## config.mk

```make
export PLATFORM = ihp-sg13g2
export DESIGN_NAME = uart_baud_ctrl
export DESIGN_NICKNAME = d
export VERILOG_FILES = /design/src/rtl/uart_pkg.sv /design/src/rtl/uart_baud_ctrl_chk.sv /design/src/rtl/uart_tick_div.sv /design/src/rtl/uart_baud_ctrl.sv
export SDC_FILE = /design/constraint.sdc
export NUM_CORES = 1
export LEC_CHECK = 0
export BUFFER_PORTS_ARGS = -buffer_cell sg13g2_buf_2
export CAP_MARGIN = 15
export CORE_ASPECT_RATIO = 0.5
export CORE_MARGIN = 18
export CORE_UTILIZATION = 55
export DETAILED_ROUTE_END_ITERATION = 16
export PLACE_DENSITY = 0.77
export SYNTH_ARGS = -nofsm -noshare
export SYNTH_HDL_FRONTEND = slang
export SYNTH_SLANG_ARGS = --single-unit
```

## constraint.sdc

```tcl
create_clock -name clk -period 4 [get_ports clk]
set_input_delay 0 -clock clk [delete_from_list [all_inputs] [get_ports clk]]
set_output_delay 0 -clock clk [all_outputs]
set_load 0.01 [all_outputs]
```

## src/rtl/uart_pkg.sv

```systemverilog
// Shared types and constants for the UART baud generator and its configuration path.
package uart_pkg;

    localparam int unsigned DIV_W = 32;

    typedef enum logic [1:0] {
        BCTL_IDLE = 2'd0,
        BCTL_PEND = 2'd1,
        BCTL_SYNC = 2'd2
    } bctl_state_e;

    // Truncating divisor giving `oversample` baud_clk ticks per bit at `baud_rate`.
    function automatic logic [DIV_W-1:0] calc_default_div(
        input int unsigned clk_freq,
        input int unsigned baud_rate,
        input int unsigned oversample
    );
        return DIV_W'(clk_freq / (baud_rate * oversample));
    endfunction

endpackage

```

## src/rtl/uart_baud_ctrl_chk.sv

```systemverilog
// Invariants on the baud controller's output pulses.
module uart_baud_ctrl_chk (
    input logic clk,
    input logic rst,
    input logic cfg_ack,
    input logic div_load,
    input logic busy,
    input logic bit_tick
);

    ack_is_load:   assert property (@(posedge clk) disable iff (rst) cfg_ack == div_load);
    ack_ends_busy: assert property (@(posedge clk) disable iff (rst) cfg_ack |-> !busy);
    ack_is_pulse:  assert property (@(posedge clk) disable iff (rst) cfg_ack |=> !cfg_ack);
    tick_is_pulse: assert property (@(posedge clk) disable iff (rst) bit_tick |=> !bit_tick);

endmodule

```

## src/rtl/uart_tick_div.sv

```systemverilog
// Divides the oversample tick into a bit-rate strobe; a synchronous clear realigns the bit phase.
module uart_tick_div #(
    parameter int unsigned oversample = 16
) (
    input  logic clk,
    input  logic rst,
    input  logic tick,
    input  logic clr,
    output logic bit_tick
);

    localparam int unsigned     PH_W    = (oversample > 1) ? $clog2(oversample) : 1;
    localparam logic [PH_W-1:0] PH_LAST = PH_W'(oversample - 32'd1);

    logic [PH_W-1:0] phase_r;
    logic [PH_W-1:0] phase_nxt_s;
    logic            bit_tick_r;
    logic            bit_tick_nxt_s;

    // Next phase and strobe; a clear outranks a coincident tick, which is then neither counted nor strobed.
    always_comb begin
        phase_nxt_s    = phase_r;
        bit_tick_nxt_s = 1'b0;
        if (clr) begin
            phase_nxt_s = {PH_W{1'b0}};
        end else if (tick) begin
            if (phase_r == PH_LAST) begin
                phase_nxt_s    = {PH_W{1'b0}};
                bit_tick_nxt_s = 1'b1;
            end else begin
                phase_nxt_s = phase_r + PH_W'(1'b1);
            end
        end else begin
            phase_nxt_s = phase_r;
        end
    end

    // Phase and strobe registers.
    always_ff @(posedge clk) begin
        if (rst) begin
            phase_r    <= {PH_W{1'b0}};
            bit_tick_r <= 1'b0;
        end else begin
            phase_r    <= phase_nxt_s;
            bit_tick_r <= bit_tick_nxt_s;
        end
    end

    assign bit_tick = bit_tick_r;

endmodule

```

## src/rtl/uart_baud_ctrl.sv

```systemverilog
// Baud divisor configuration controller: validates divisor writes, defers them until the
// datapaths are idle, applies them on a baud_clk tick and keeps the bit phase aligned.
module uart_baud_ctrl
    import uart_pkg::*;
#(
    parameter int unsigned clk_freq    = 100_000_000,
    parameter int unsigned baud_rate   = 9600,
    parameter int unsigned oversample  = 16,
    parameter int unsigned min_div     = 2,
    parameter int unsigned timeout_cyc = 1_000_000,
    parameter int unsigned default_div = calc_default_div(clk_freq, baud_rate, oversample)
) (
    input  logic             clk,
    input  logic             rst,
    input  logic             cfg_wr,
    input  logic [DIV_W-1:0] cfg_div,
    output logic             cfg_ack,
    output logic             cfg_err,
    output logic             busy,
    input  logic             tx_busy,
    input  logic             rx_busy,
    input  logic             baud_clk,
    output logic [DIV_W-1:0] div_out,
    output logic             div_load,
    output logic             bit_tick
);

    localparam int unsigned      TO_W    = (timeout_cyc > 1) ? $clog2(timeout_cyc) : 1;
    localparam logic [TO_W-1:0]  TO_LAST = TO_W'(timeout_cyc - 32'd1);
    localparam logic [DIV_W-1:0] MIN_DIV = DIV_W'(min_div);
    localparam logic [DIV_W-1:0] DEF_DIV = DIV_W'(default_div);

    bctl_state_e      state_r;
    bctl_state_e      state_nxt_s;
    logic [DIV_W-1:0] shadow_r;
    logic [DIV_W-1:0] shadow_nxt_s;
    logic [TO_W-1:0]  to_cnt_r;
    logic [TO_W-1:0]  to_cnt_nxt_s;
    logic [DIV_W-1:0] div_out_r;
    logic [DIV_W-1:0] div_out_nxt_s;
    logic             reject_s;
    logic             abort_s;
    logic             apply_s;
    logic             cfg_ack_r;
    logic             cfg_err_r;
    logic             busy_r;
    logic             div_load_r;

    // Update sequencing; any write arriving while an update is pending is refused without disturbing it.
    always_comb begin
        state_nxt_s   = state_r;
        shadow_nxt_s  = shadow_r;
        to_cnt_nxt_s  = to_cnt_r;
        div_out_nxt_s = div_out_r;
        reject_s      = 1'b0;
        abort_s       = 1'b0;
        apply_s       = 1'b0;
        case (state_r)
            BCTL_IDLE: begin
                if (cfg_wr) begin
                    if (cfg_div < MIN_DIV) begin
                        reject_s = 1'b1;
                    end else begin
                        shadow_nxt_s = cfg_div;
                        to_cnt_nxt_s = {TO_W{1'b0}};
                        state_nxt_s  = BCTL_PEND;
                    end
                end else begin
                    state_nxt_s = BCTL_IDLE;
                end
            end
            BCTL_PEND: begin
                reject_s = cfg_wr;
                if (!tx_busy && !rx_busy) begin
                    state_nxt_s = BCTL_SYNC;
                end else if (to_cnt_r == TO_LAST) begin
                    abort_s      = 1'b1;
                    shadow_nxt_s = {DIV_W{1'b0}};
                    state_nxt_s  = BCTL_IDLE;
                end else begin
                    to_cnt_nxt_s = to_cnt_r + TO_W'(1'b1);
                end
            end
            BCTL_SYNC: begin
                // A frame starting before the tick sends us back to waiting; the timeout keeps running.
                reject_s = cfg_wr;
                if (tx_busy || rx_busy) begin
                    state_nxt_s = BCTL_PEND;
                end else if (baud_clk) begin
                    apply_s       = 1'b1;
                    div_out_nxt_s = shadow_r;
                    state_nxt_s   = BCTL_IDLE;
                end else begin
                    state_nxt_s = BCTL_SYNC;
                end
            end
            default: begin
                state_nxt_s  = BCTL_IDLE;
                shadow_nxt_s = {DIV_W{1'b0}};
                to_cnt_nxt_s = {TO_W{1'b0}};
            end
        endcase
    end

    // State, shadow and registered output stage.
    always_ff @(posedge clk) begin
        if (rst) begin
            state_r    <= BCTL_IDLE;
            shadow_r   <= {DIV_W{1'b0}};
            to_cnt_r   <= {TO_W{1'b0}};
            div_out_r  <= DEF_DIV;
            cfg_ack_r  <= 1'b0;
            cfg_err_r  <= 1'b0;
            busy_r     <= 1'b0;
            div_load_r <= 1'b0;
        end else begin
            state_r    <= state_nxt_s;
            shadow_r   <= shadow_nxt_s;
            to_cnt_r   <= to_cnt_nxt_s;
            div_out_r  <= div_out_nxt_s;
            cfg_ack_r  <= apply_s;
            cfg_err_r  <= reject_s | abort_s;
            busy_r     <= (state_nxt_s != BCTL_IDLE);
            div_load_r <= apply_s;
        end
    end

    uart_tick_div #(
        .oversample (oversample)
    ) u_tick_div (
        .clk      (clk),
        .rst      (rst),
        .tick     (baud_clk),
        .clr      (apply_s),
        .bit_tick (bit_tick)
    );

    uart_baud_ctrl_chk u_chk (
        .clk      (clk),
        .rst      (rst),
        .cfg_ack  (cfg_ack_r),
        .div_load (div_load_r),
        .busy     (busy_r),
        .bit_tick (bit_tick)
    );

    assign cfg_ack  = cfg_ack_r;
    assign cfg_err  = cfg_err_r;
    assign busy     = busy_r;
    assign div_out  = div_out_r;
    assign div_load = div_load_r;

endmodule

```

## ihp-sg13g2_excerpts/config.mk

```make
# From ihp-sg13g2/config.mk (excerpt)
# A value set with ?= is a default, which the design's own settings replace.
export DONT_USE_CELLS += \
sg13g2_lgcp_1 \
sg13g2_sighold \
sg13g2_slgcp_1 \
sg13g2_dfrbp_2
export MIN_ROUTING_LAYER    ?= Metal2
export MAX_ROUTING_LAYER    ?= Metal5
```

## ihp-sg13g2_excerpts/tech.lef

```lef
# From ihp-sg13g2/lef/sg13g2_tech.lef (excerpt)
LAYER Metal1
  TYPE ROUTING ;
  DIRECTION HORIZONTAL ;
  PITCH 0.42 ;
  WIDTH 0.16 ;
END Metal1
LAYER Metal2
  TYPE ROUTING ;
  DIRECTION VERTICAL ;
  PITCH 0.48 ;
  WIDTH 0.20 ;
END Metal2
LAYER Metal3
  TYPE ROUTING ;
  DIRECTION HORIZONTAL ;
  PITCH 0.42 ;
  WIDTH 0.20 ;
END Metal3
LAYER Metal4
  TYPE ROUTING ;
  DIRECTION VERTICAL ;
  PITCH 0.48 ;
  WIDTH 0.20 ;
END Metal4
LAYER Metal5
  TYPE ROUTING ;
  DIRECTION HORIZONTAL ;
  PITCH 0.42 ;
  WIDTH 0.20 ;
END Metal5
# From ihp-sg13g2/lef/sg13g2_stdcell.lef (excerpt)
SITE CoreSite
  CLASS CORE ;
  SIZE 0.48 BY 3.78 ;
END CoreSite
```

## ihp-sg13g2_excerpts/setRC.tcl

```tcl
# From ihp-sg13g2/setRC.tcl (excerpt)
# kohm/um and pF/um, for estimates until the routed wires are extracted.
set_layer_rc -layer Metal2 -resistance 2.53519E-03 -capacitance 1.69121E-04
set_layer_rc -layer Metal3 -resistance 1.54329E-03 -capacitance 1.82832E-04
set_layer_rc -layer Metal4 -resistance 6.31424E-04 -capacitance 1.66454E-04
set_layer_rc -layer Metal5 -resistance 6.84051E-04 -capacitance 8.57431E-05
set_wire_rc -signal -resistance 2.07259E-03 -capacitance 1.73072E-04
set_wire_rc -clock -resistance 2.48603E-03 -capacitance 1.44812E-04
```

## ihp-sg13g2_excerpts/cells.lib

```liberty
/* An excerpt, not the whole library; the values are those that the flow read. It holds, for a
   selection of cell families, the type with the most instances after synthesis of the first run. It
   also covers part of the worst setup path after layout of the first run. Some of that path's arcs
   have their delay table, with only the index points near the path's slews and loads. Further
   tables are examples, with their first few index points only. Other cells, attributes and tables
   are omitted. */
/* ihp-sg13g2/lib/sg13g2_stdcell_typ_1p20V_25C.lib */
library (sg13g2_stdcell_typ_1p20V_25C) {
  delay_model : table_lookup;
  capacitive_load_unit (1,pf);
  leakage_power_unit : "1pW";
  time_unit : "1ns";
  voltage_unit : "1V";
  input_threshold_pct_fall : 50;
  input_threshold_pct_rise : 50;
  nom_temperature : 25;
  nom_voltage : 1.2;
  output_threshold_pct_fall : 50;
  output_threshold_pct_rise : 50;
  slew_lower_threshold_pct_fall : 20;
  slew_lower_threshold_pct_rise : 20;
  slew_upper_threshold_pct_fall : 80;
  slew_upper_threshold_pct_rise : 80;
  operating_conditions (sg13g2_stdcell_typ_1p20V_25C) {
    process : 1;
    temperature : 25;
    voltage : 1.2;
  }
  lu_table_template (TIMING_DELAY_7x7ds1) {
    variable_1 : input_net_transition;
    variable_2 : total_output_net_capacitance;
  }
  power_lut_template (passive_POWER_7x1ds1) {
    variable_1 : input_transition_time;
  }
  cell (sg13g2_a21oi_1) {
    area : 9.072;
    cell_leakage_power : 114.477;
    pin (Y) {
      direction : "output";
      function : "!((A1*A2)+B1)";
      max_capacitance : 0.3;
      timing () {
        related_pin : "A1";
        timing_sense : negative_unate;
        timing_type : combinational;
        cell_fall (TIMING_DELAY_7x7ds1) {
          index_1 ("0.0186, 0.0966");
          index_2 ("0.001, 0.0234");
          values ( \
            "0.0394872, 0.134277", \
            "0.0686326, 0.176287" \
          );
        }
      }
    }
    pin (A1) {
      direction : "input";
      capacitance : 0.00301392;
      rise_capacitance : 0.00298592;
      fall_capacitance : 0.00304192;
    }
    pin (A2) {
      direction : "input";
      capacitance : 0.00304949;
      rise_capacitance : 0.00309582;
      fall_capacitance : 0.00300316;
    }
    pin (B1) {
      direction : "input";
      capacitance : 0.00287829;
      rise_capacitance : 0.0029488;
      fall_capacitance : 0.00280779;
    }
  }
  cell (sg13g2_and4_2) {
    area : 16.3296;
    pin (X) {
      direction : "output";
      function : "(A*B*C*D)";
      max_capacitance : 0.6;
      timing () {
        related_pin : "C";
        timing_sense : positive_unate;
        timing_type : combinational;
        cell_rise (TIMING_DELAY_7x7ds1) {
          index_1 ("0.174, 0.3294, 0.6408");
          index_2 ("0.001, 0.0468, 0.078");
          values ( \
            "0.216531, 0.317117, 0.364783", \
            "0.254728, 0.358528, 0.406767", \
            "0.314731, 0.423901, 0.473836" \
          );
        }
      }
    }
    pin (A) {
      direction : "input";
      capacitance : 0.00237367;
      rise_capacitance : 0.00236495;
      fall_capacitance : 0.0023824;
    }
    pin (B) {
      direction : "input";
      capacitance : 0.00249258;
      rise_capacitance : 0.00253172;
      fall_capacitance : 0.00245345;
    }
    pin (C) {
      direction : "input";
      capacitance : 0.00249039;
      rise_capacitance : 0.00253879;
      fall_capacitance : 0.00244199;
    }
    pin (D) {
      direction : "input";
      capacitance : 0.0024971;
      rise_capacitance : 0.00255491;
      fall_capacitance : 0.00243929;
    }
  }
  cell (sg13g2_dfrbpq_1) {
    area : 48.9888;
    cell_leakage_power : 510.516;
    pin (Q) {
      direction : "output";
      function : "IQ";
      max_capacitance : 0.3;
    }
    pin (CLK) {
      direction : "input";
      capacitance : 0.00276968;
      rise_capacitance : 0.00296935;
      fall_capacitance : 0.00253673;
      internal_power () {
        rise_power (passive_POWER_7x1ds1) {
          index_1 ("0.0186, 0.0966, 0.174");
          values ( \
            "0.0110468, 0.0106605, 0.0106869" \
          );
        }
      }
    }
    pin (D) {
      direction : "input";
      capacitance : 0.00141962;
      rise_capacitance : 0.00140953;
      fall_capacitance : 0.00142972;
    }
    pin (RESET_B) {
      direction : "input";
      capacitance : 0.00508666;
      rise_capacitance : 0.00509659;
      fall_capacitance : 0.00507838;
    }
    ff (IQ,IQN) {
      clear : "RESET_B'";
      clocked_on : "CLK";
      next_state : "D";
    }
  }
  cell (sg13g2_dlygate4sd3_1) {
    area : 16.3296;
    pin (X) {
      direction : "output";
      function : "A";
      max_capacitance : 0.3;
      timing () {
        related_pin : "A";
        timing_sense : positive_unate;
        timing_type : combinational;
        cell_fall (TIMING_DELAY_7x7ds1) {
          index_1 ("0.0186, 0.0966, 0.174");
          index_2 ("0.001, 0.0234");
          values ( \
            "0.35893, 0.437052", \
            "0.402075, 0.480173", \
            "0.438218, 0.516379" \
          );
        }
      }
    }
    pin (A) {
      direction : "input";
      capacitance : 0.00150175;
      rise_capacitance : 0.00148316;
      fall_capacitance : 0.00152035;
    }
  }
  cell (sg13g2_nand2_1) {
    area : 7.2576;
    cell_leakage_power : 81.2456;
    pin (Y) {
      direction : "output";
      function : "!(A*B)";
      max_capacitance : 0.3;
    }
    pin (A) {
      direction : "input";
      capacitance : 0.00288593;
      rise_capacitance : 0.00292764;
      fall_capacitance : 0.00284422;
    }
    pin (B) {
      direction : "input";
      capacitance : 0.00297812;
      rise_capacitance : 0.00309603;
      fall_capacitance : 0.0028602;
    }
  }
  cell (sg13g2_nor3_2) {
    area : 16.3296;
    pin (Y) {
      direction : "output";
      function : "!(A+B+C)";
      max_capacitance : 0.6;
      timing () {
        related_pin : "B";
        timing_sense : negative_unate;
        timing_type : combinational;
        cell_rise (TIMING_DELAY_7x7ds1) {
          index_1 ("0.0186, 0.0966");
          index_2 ("0.001, 0.0468");
          values ( \
            "0.0646975, 0.269395", \
            "0.0892436, 0.298488" \
          );
        }
      }
    }
    pin (A) {
      direction : "input";
      capacitance : 0.00575969;
      rise_capacitance : 0.00569391;
      fall_capacitance : 0.00582547;
    }
    pin (B) {
      direction : "input";
      capacitance : 0.0057518;
      rise_capacitance : 0.00575015;
      fall_capacitance : 0.00575344;
    }
    pin (C) {
      direction : "input";
      capacitance : 0.00557185;
      rise_capacitance : 0.00574315;
      fall_capacitance : 0.00540054;
    }
  }
  cell (sg13g2_nor4_1) {
    area : 10.8864;
    pin (Y) {
      direction : "output";
      function : "!(A+B+C+D)";
      max_capacitance : 0.3;
      timing () {
        related_pin : "B";
        timing_sense : negative_unate;
        timing_type : combinational;
        cell_rise (TIMING_DELAY_7x7ds1) {
          index_1 ("0.0186, 0.0966");
          index_2 ("0.001, 0.0234");
          values ( \
            "0.110973, 0.377816", \
            "0.136035, 0.404107" \
          );
        }
      }
    }
    pin (A) {
      direction : "input";
      capacitance : 0.00298675;
      rise_capacitance : 0.0029524;
      fall_capacitance : 0.00302109;
    }
    pin (B) {
      direction : "input";
      capacitance : 0.003003;
      rise_capacitance : 0.00299387;
      fall_capacitance : 0.00301212;
    }
    pin (C) {
      direction : "input";
      capacitance : 0.00297233;
      rise_capacitance : 0.00298617;
      fall_capacitance : 0.00295848;
    }
    pin (D) {
      direction : "input";
      capacitance : 0.00283259;
      rise_capacitance : 0.00292446;
      fall_capacitance : 0.00274073;
    }
  }
  cell (sg13g2_o21ai_1) {
    area : 9.072;
    cell_leakage_power : 126.64;
    pin (Y) {
      direction : "output";
      function : "!((A1+A2)*B1)";
      max_capacitance : 0.3;
      timing () {
        related_pin : "A1";
        timing_sense : negative_unate;
        timing_type : combinational;
        cell_fall (TIMING_DELAY_7x7ds1) {
          index_1 ("0.0966, 0.174, 0.3294");
          index_2 ("0.001, 0.0234, 0.039");
          values ( \
            "0.0732122, 0.176555, 0.241735", \
            "0.089886, 0.206298, 0.274053", \
            "0.11147, 0.254549, 0.329951" \
          );
        }
      }
    }
    pin (A1) {
      direction : "input";
      capacitance : 0.00337155;
      rise_capacitance : 0.00346418;
      fall_capacitance : 0.00327892;
    }
    pin (A2) {
      direction : "input";
      capacitance : 0.0033406;
      rise_capacitance : 0.00352754;
      fall_capacitance : 0.00315366;
    }
    pin (B1) {
      direction : "input";
      capacitance : 0.00320963;
      rise_capacitance : 0.00329962;
      fall_capacitance : 0.00311964;
    }
  }
}
```

### Cells and area after synthesis of the first run, for the excerpt's cell types

Cells by type:

| cell | count | area (um^2) |
|---|---|---|
| nand2_1 | 109 | 791.1 |
| dfrbpq_1 | 94 | 4604.9 |
| a21oi_1 | 71 | 644.1 |
| o21ai_1 | 40 | 362.9 |
| nor4_1 | 19 | 206.8 |
| and4_2 | 2 | 32.7 |
| nor3_2 | 1 | 16.3 |
| types not in the excerpt (26) | 146 | 1435.1 |
| total | 482 | 8094.0 |

### Worst setup path after layout of the first run, arc by arc

Extracted parasitics: loads include the wires, and delays are computed at the effective capacitance, not at the whole load.

| launch | value |
|---|---|
| kind | in2reg |
| arrival at the input port | 0.0000 ns |

Arc by arc:

| cell | timing arc | transitions | wire delay to the input (ns) | slew at the input (ns) | load (pF) | arc delay (ns) |
|---|---|---|---|---|---|---|
| dlygate4sd3_1 | A->X | fall->fall | 0.0001 | 0.0002 | 0.0078 | 0.3726 |
| buf_2 | A->X | fall->fall | 0.0002 | 0.0505 | 0.0102 | 0.0884 |
| nor4_1 | B->Y | fall->rise | 0.0001 | 0.0291 | 0.0142 | 0.2722 |
| and4_2 | C->X | rise->rise | 0.0004 | 0.2859 | 0.0273 | 0.3026 |
| a21oi_1 | A1->Y | rise->fall | 0.0010 | 0.0934 | 0.0065 | 0.0937 |
| nor3_2 | B->Y | fall->rise | 0.0001 | 0.0668 | 0.0403 | 0.2576 |
| buf_1 | A->X | rise->rise | 0.0002 | 0.2791 | 0.0225 | 0.1895 |
| buf_1 | A->X | rise->rise | 0.0002 | 0.1014 | 0.0372 | 0.1889 |
| buf_1 | A->X | rise->rise | 0.0006 | 0.1573 | 0.0408 | 0.2144 |
| o21ai_1 | A1->Y | rise->fall | 0.0002 | 0.1719 | 0.0078 | 0.1247 |
| a21oi_1 | A2->Y | fall->rise | 0.0001 | 0.0782 | 0.0032 | 0.0896 |

| end of the path | value |
|---|---|
| arrival | 2.1972 ns |
| required time | 4.1695 ns |
| setup slack | 1.9723 ns |

==> metrics.txt, run 1 <==
Final Max Slew Viols=0; hold_sp=rx_busy; Metal4 wire len=654 µm; Leak Pwr=290 nW; worst-path fanout max=8; worst setup path category=in -> reg; clk sinks=94; Mapped Area=8090 µm²; CTS Root Cell=buf_8; Tcrit/Tclk final=50.7%; grt ovf=0; critical path's largest stage delay=0.37 ns; Rel. slew slack=81.8%; wire length per cell=24.0 µm; Nets=747; Area growth syn-to-layout=33.0%; DRC viols=0; Setup Viol. Count Final=0; Std-Cell Rows=22; Initial DRT Pass Iterations=4; Synth Register Bits=94; Post-CTS Resized=0; non-filler cells, final=709; Top Metal Used=Metal5; vias per cell=5.65; Metal2 WL=9.19 mm; first-pass GRT wire length=26.6 mm; largest net degree at the start of global routing=17; Worst R2R Path Depth=9; hold_ws=0.0629 ns; Setup TNS=0 ns; sequential area share after synthesis=56.9%; RR Startpoint=to_cnt_r[7]$_SDFFE_PP0P_; Reg clk slew, reported paths=0.03 ns; die area=25300 µm²; htree depth=4; final hold violations=0; CTS tree=done; die width=208 µm; Tightest Pin Transition=0.457 ns; Cells after DPL=654; total CTS buffers=17; f_max=493 MHz; PwrDens=216 nW/µm²; post-route minimum period=2.03 ns; Initial Utilization=57.0%; Area after DPL=9420 µm²; Slowest cell on crit path=dlygate4sd3_1; Routed WL=17.0 mm; number of top-level pins=75; vias in the first global route=4060; Worst EP required=4.17 ns; Worst Skew=0.00773 ns; post-synth cell types=33; failing checks=max-fanout violations; DR vias=4008; Final Wtd Congestion=0.450; detailed placement HPWL=12.1 mm; GRT Total Usage=9.37%; Design Power=2.33 mW; core area=14200 µm²; commonest non-fill, non-tap cells in the layout=nand2_1 (109), dfrbpq_1 (94), tiehi (94); Worst setup startpoint=cfg_div[24]; Startpoint Class=input port; count of hold-fix buffers inserted at cts=36; num tapcells=0; Worst Hold Class=in -> reg; synthesized area per cell=16.8 µm²; Critical Path End Type=flip-flop; Mapped Cells=482; MaxCap Viol Count=0; Hold Path Depth=4; die height=122 µm; ANT cells=0; most common cell after layout, fill and taps aside=nand2_1; DRT antenna net count=0; Metal3 Routed Length=7.13 mm; CTS max path bufs=2; layout cell share with drive strength beyond 1=14.5%; status=finished with violations; RSZ-0062 raised after global routing=false; critical path cell sequence=dlygate4sd3_1, buf_2, nor4_1, and4_2, a21oi_1, nor3_2, buf_1, buf_1, buf_1, o21ai_1, a21oi_1; initial antenna violation count=0; Port Buffers=74; synth warn=1; critical path's most frequent cell=buf_1; first-iteration detailed-routing DRC count=276; Setup Buffers After CTS=0; max-fanout violation count=1; Worst VDD drop=2490 µV; ys flop type=dfrbpq_1; clock latency on the worst-skew pair=0.30 ns; fin area=10800 µm²; crit path DAT=2.20 ns
[registers in the layout, summed over array words and instances (netlist names), 2 cells and up]
| signal | count |
|---|---|
| to_cnt_r | 20 |
| u_tick_div.phase_r | 4 |
| div_out | 32 |
| state_r | 2 |
| shadow_r | 32 |
[path summary, 6_finish.rpt]
| check | to | slack (ns) |
|---|---|---|
| max | shadow_r[25]$_SDFFE_PP0P_ | 1.97 |
| min | busy$_SDFF_PP0_ | 0.06 |
| max reg2reg | shadow_r[25]$_SDFFE_PP0P_ | 2.11 |
| min reg2reg | div_out[15]$_SDFFE_PP0P_ | 0.30 |
[kinds of logic (layout without fill, tap and decap cells)]
logic type | Yosys count | in the layout | share of synthesized area [%]
AO/OA/AOI/OAI | 116 | 116 | 13.2
multiplexers | 1 | 1 | 0.224
XOR/XNOR | 15 | 15 | 2.69
other | 1 | 94 | 0.0897
flip-flops | 94 | 94 | 56.9
AND/OR/NAND/NOR | 210 | 210 | 22.4
buffers and inverters | 45 | 179 | 4.51
[metrics by stage]
stage | utilization [%] | setup WS [ns]
detailed placement | 66.3 | 2.12
floorplan | - | 2.71
CTS | 75.8 | 2.03
finish | 75.8 | 1.97
global route | 75.8 | 1.76
global placement | 66.3 | 2.19
[power by group]
part           total (mW)  internal (mW)  switching [mW]
logic               0.136         0.0542          0.0815
registers            1.31           1.30          0.0105
clock network       0.878          0.600           0.279
total                2.33           1.95           0.371
[cell usage after synthesis (3+ instances only)]
| cell | count | area, µm² |
|---|---|---|
| a21o_1 | 3 | 38.1 |
| a21oi_1 | 71 | 644 |
| and3_1 | 4 | 50.8 |
| buf_1 | 31 | 225 |
| buf_8 | 3 | 70.8 |
| dfrbpq_1 | 94 | 4600 |
| inv_1 | 10 | 54.4 |
| nand2_1 | 109 | 791 |
| nand2b_1 | 3 | 27.2 |
| nand3_1 | 16 | 145 |
| nand4_1 | 4 | 43.5 |
| nor2_1 | 19 | 138 |
| nor3_1 | 14 | 127 |
| nor4_1 | 19 | 207 |
| o21ai_1 | 40 | 363 |
| or2_1 | 3 | 27.2 |
| or2_2 | 3 | 32.7 |
| or3_2 | 4 | 58.1 |
| xnor2_1 | 13 | 189 |
[critical path: cells and delay by family]
family                 cells  cell delay (ns)
AOI/OAI and AO/OA          3             0.30
and+or+nand+nor            3             0.83
buffers and inverters      5             1.05
[final cells by class]
| class | instances | area (µm²) |
|---|---|---|
| Clock buffer | 17 | 749 |
| Tie cell | 94 | 682 |
| Timing Repair Buffer | 150 | 1550 |
| Fill cell | 598 | 3440 |
| Inverter | 10 | 54.4 |
| Clock inverter | 2 | 10.9 |
| Multi-Input combinational cell | 342 | 3120 |
| Sequential cell | 94 | 4600 |
[metal layers]
layer   GRT usage (%)  vias up
Metal1              -     2086
Metal2           24.3     1808
Metal3           14.0      112
Metal4          0.553        2
Metal5              0        -
(Power assumes the default switching activity.)
==> run 2, diff against run 1 <==
Settings changed: CORE_UTILIZATION 55 to 51, PLACE_DENSITY 0.77 to 0.75.
Clock period 4 ns to 1.7 ns, I/O delays scaled along.
==> run 2 against run 1 <==
  * The flow still finishes with violations (max-fanout violations)
  * First-iteration DRC count fell by 36%
  * Total power grew 140%
  * Die area grew 6.0%
  * Design area increased by 1.3%
  * Critical path depth decreased by 1
  * Clock-buffer cell count stayed put
  * Register-to-register slack got worse by 2.0 ns
  * Worst hold slack better by 0.021 ns
  * Setup slack worse by 1.8 ns
  * Wire length is 3.0% lower
==> metrics.txt, run 2 (synthesis results as in run 1) <==
status=finished with violations; worst-path fanout max=8; Routed WL=16.5 mm; total CTS buffers=17; final hold violations=0; die area=26800 µm²; Critical Path End Type=flip-flop; Worst Hold Class=in -> reg; Final Wtd Congestion=0.453; die height=125 µm; PwrDens=503 nW/µm²; DRT antenna net count=0; clock latency on the worst-skew pair=0.30 ns; wire length per cell=22.9 µm; Setup Viol. Count Final=0; Reg clk slew, reported paths=0.03 ns; grt ovf=0; first-iteration detailed-routing DRC count=177; Hold Path End=cfg_err$_SDFF_PP0_; max-fanout violation count=1; crit path DAT=1.73 ns; first-pass GRT wire length=26.3 mm; die width=214 µm; DRC viols=0; Port Buffers=74; Worst VDD drop=16200 µV; Hold Path Depth=4; Tightest Pin Transition=0.467 ns; CTS tree=done; Setup TNS=0 ns; hold_sp=tx_busy; Area growth syn-to-layout=34.7%; Nets=758; Cells after DPL=663; non-filler cells, final=720; layout cell share with drive strength beyond 1=15.3%; largest net degree at the start of global routing=17; CTS Root Cell=buf_8; Worst EP required=1.86 ns; Startpoint Class=input port; DR vias=3992; MaxCap Viol Count=0; flop-to-flop setup slack=0.15 ns; Initial Utilization=52.4%; hold_ws=0.0837 ns; vias in the first global route=4069; core area=15400 µm²; initial antenna violation count=0; commonest non-fill, non-tap cells in the layout=nand2_1 (109), dfrbpq_1 (94), tiehi (94); Tcrit/Tclk final=92.2%; Worst Skew=0.00718 ns; htree depth=4; Initial DRT Pass Iterations=4; detailed placement HPWL=12.1 mm; number of fill cells=702; CTS max path bufs=2; RR Startpoint=state_r[1]$_SDFF_PP0_; Worst setup startpoint=cfg_div[7]; post-route minimum period=1.57 ns; f_max=638 MHz; number of top-level pins=75; vias per cell=5.54; Setup Buffers After CTS=0; GRT Total Usage=8.53%; RSZ-0062 raised after global routing=false; Final Max Slew Viols=0; Rel. slew slack=81.4%; ANT cells=0; worst r2r dst=u_tick_div.phase_r[0]$_SDFFE_PP0P_; failing checks=max-fanout violations; worst setup path category=in -> reg; num tapcells=0; Leak Pwr=356 nW; Std-Cell Rows=23; clk sinks=94; most common cell after layout, fill and taps aside=nand2_1; Worst R2R Path Depth=6
## run 2: changes by cell type in the layout (fill, tap and decap cells not counted)
| cell | before | now |
|---|---|---|
| nor4_1 | 19 | 18 |
| nor4_2 | 1 | 2 |
| buf_4 | 0 | 3 |
| dlygate4sd3_1 | 36 | 38 |
| buf_1 | 40 | 43 |
| buf_2 | 74 | 77 |
## run 2: worst max-delay path by stage
stage / slack [ns] / depth (start not counted) / to
final: 0.13 / 10 / shadow_r[27]$_SDFFE_PP0P_
after global routing: 0.03 / 10 / shadow_r[27]$_SDFFE_PP0P_
after floorplan: 0.41 / 7 / to_cnt_r[17]$_SDFFE_PP0P_
after detailed placement: 0.20 / 8 / shadow_r[4]$_SDFFE_PP0P_
after global placement: 0.26 / 9 / shadow_r[2]$_SDFFE_PP0P_
after CTS: 0.07 / 10 / shadow_r[27]$_SDFFE_PP0P_
## run 2: routing by layer
metal | vias to the layer above | global-route usage, % | share of wire, % | routed length (µm)
Metal1 | 2111 | - | - | -
Metal2 | 1795 | 22.6 | 56 | 9300
Metal3 | 86 | 12.5 | 40 | 6630
Metal4 | 0 | 0.250 | 3.3 | 543
Metal5 | - | 0 | 0 | 0
## run 2: cell type report
class	count	area [µm²]	area share, %
clock buffer	17	749	6.87
clock inverter	2	10.9	0.0998
inverter	10	54.4	0.499
multi-input combinational	342	3130	28.7
sequential	94	4600	42.2
tie	94	682	6.26
timing repair buffer	161	1670	15.4
## run 2: worst max-delay path: stages
cell,delay (ns)
dlygate4sd3_1,0.36
buf_2,0.09
nor4_1,0.25
and4_2,0.28
a21oi_1,0.09
nor3_2,0.11
buf_2,0.14
buf_1,0.19
o21ai_1,0.11
a21oi_1,0.11
## run 2: repair_timing
action	4_1_cts	5_1_grt
gates resized for setup	0	1
hold endpoints to repair	40	0
setup endpoints to repair	0	9
hold buffers	38	0
## run 2: metrics by stage
step	util, %	setup WS (ns)	power [mW]	instance area, µm²
2_1_floorplan	-	0.412	3.27	8770
3_3_place_gp	61.6	0.259	3.36	9510
3_5_place_dp	61.6	0.202	3.37	9510
4_1_cts	70.6	0.0686	5.50	10900
5_1_grt	70.6	0.0300	5.64	10900
6_report	70.6	0.133	5.49	10900
## run 2: report_power, final
group	total [mW]	internal (mW)	switching (mW)
clock network	2.08	1.41	0.666
logic	0.326	0.138	0.188
registers	3.09	3.06	0.0255
total	5.49	4.61	0.880
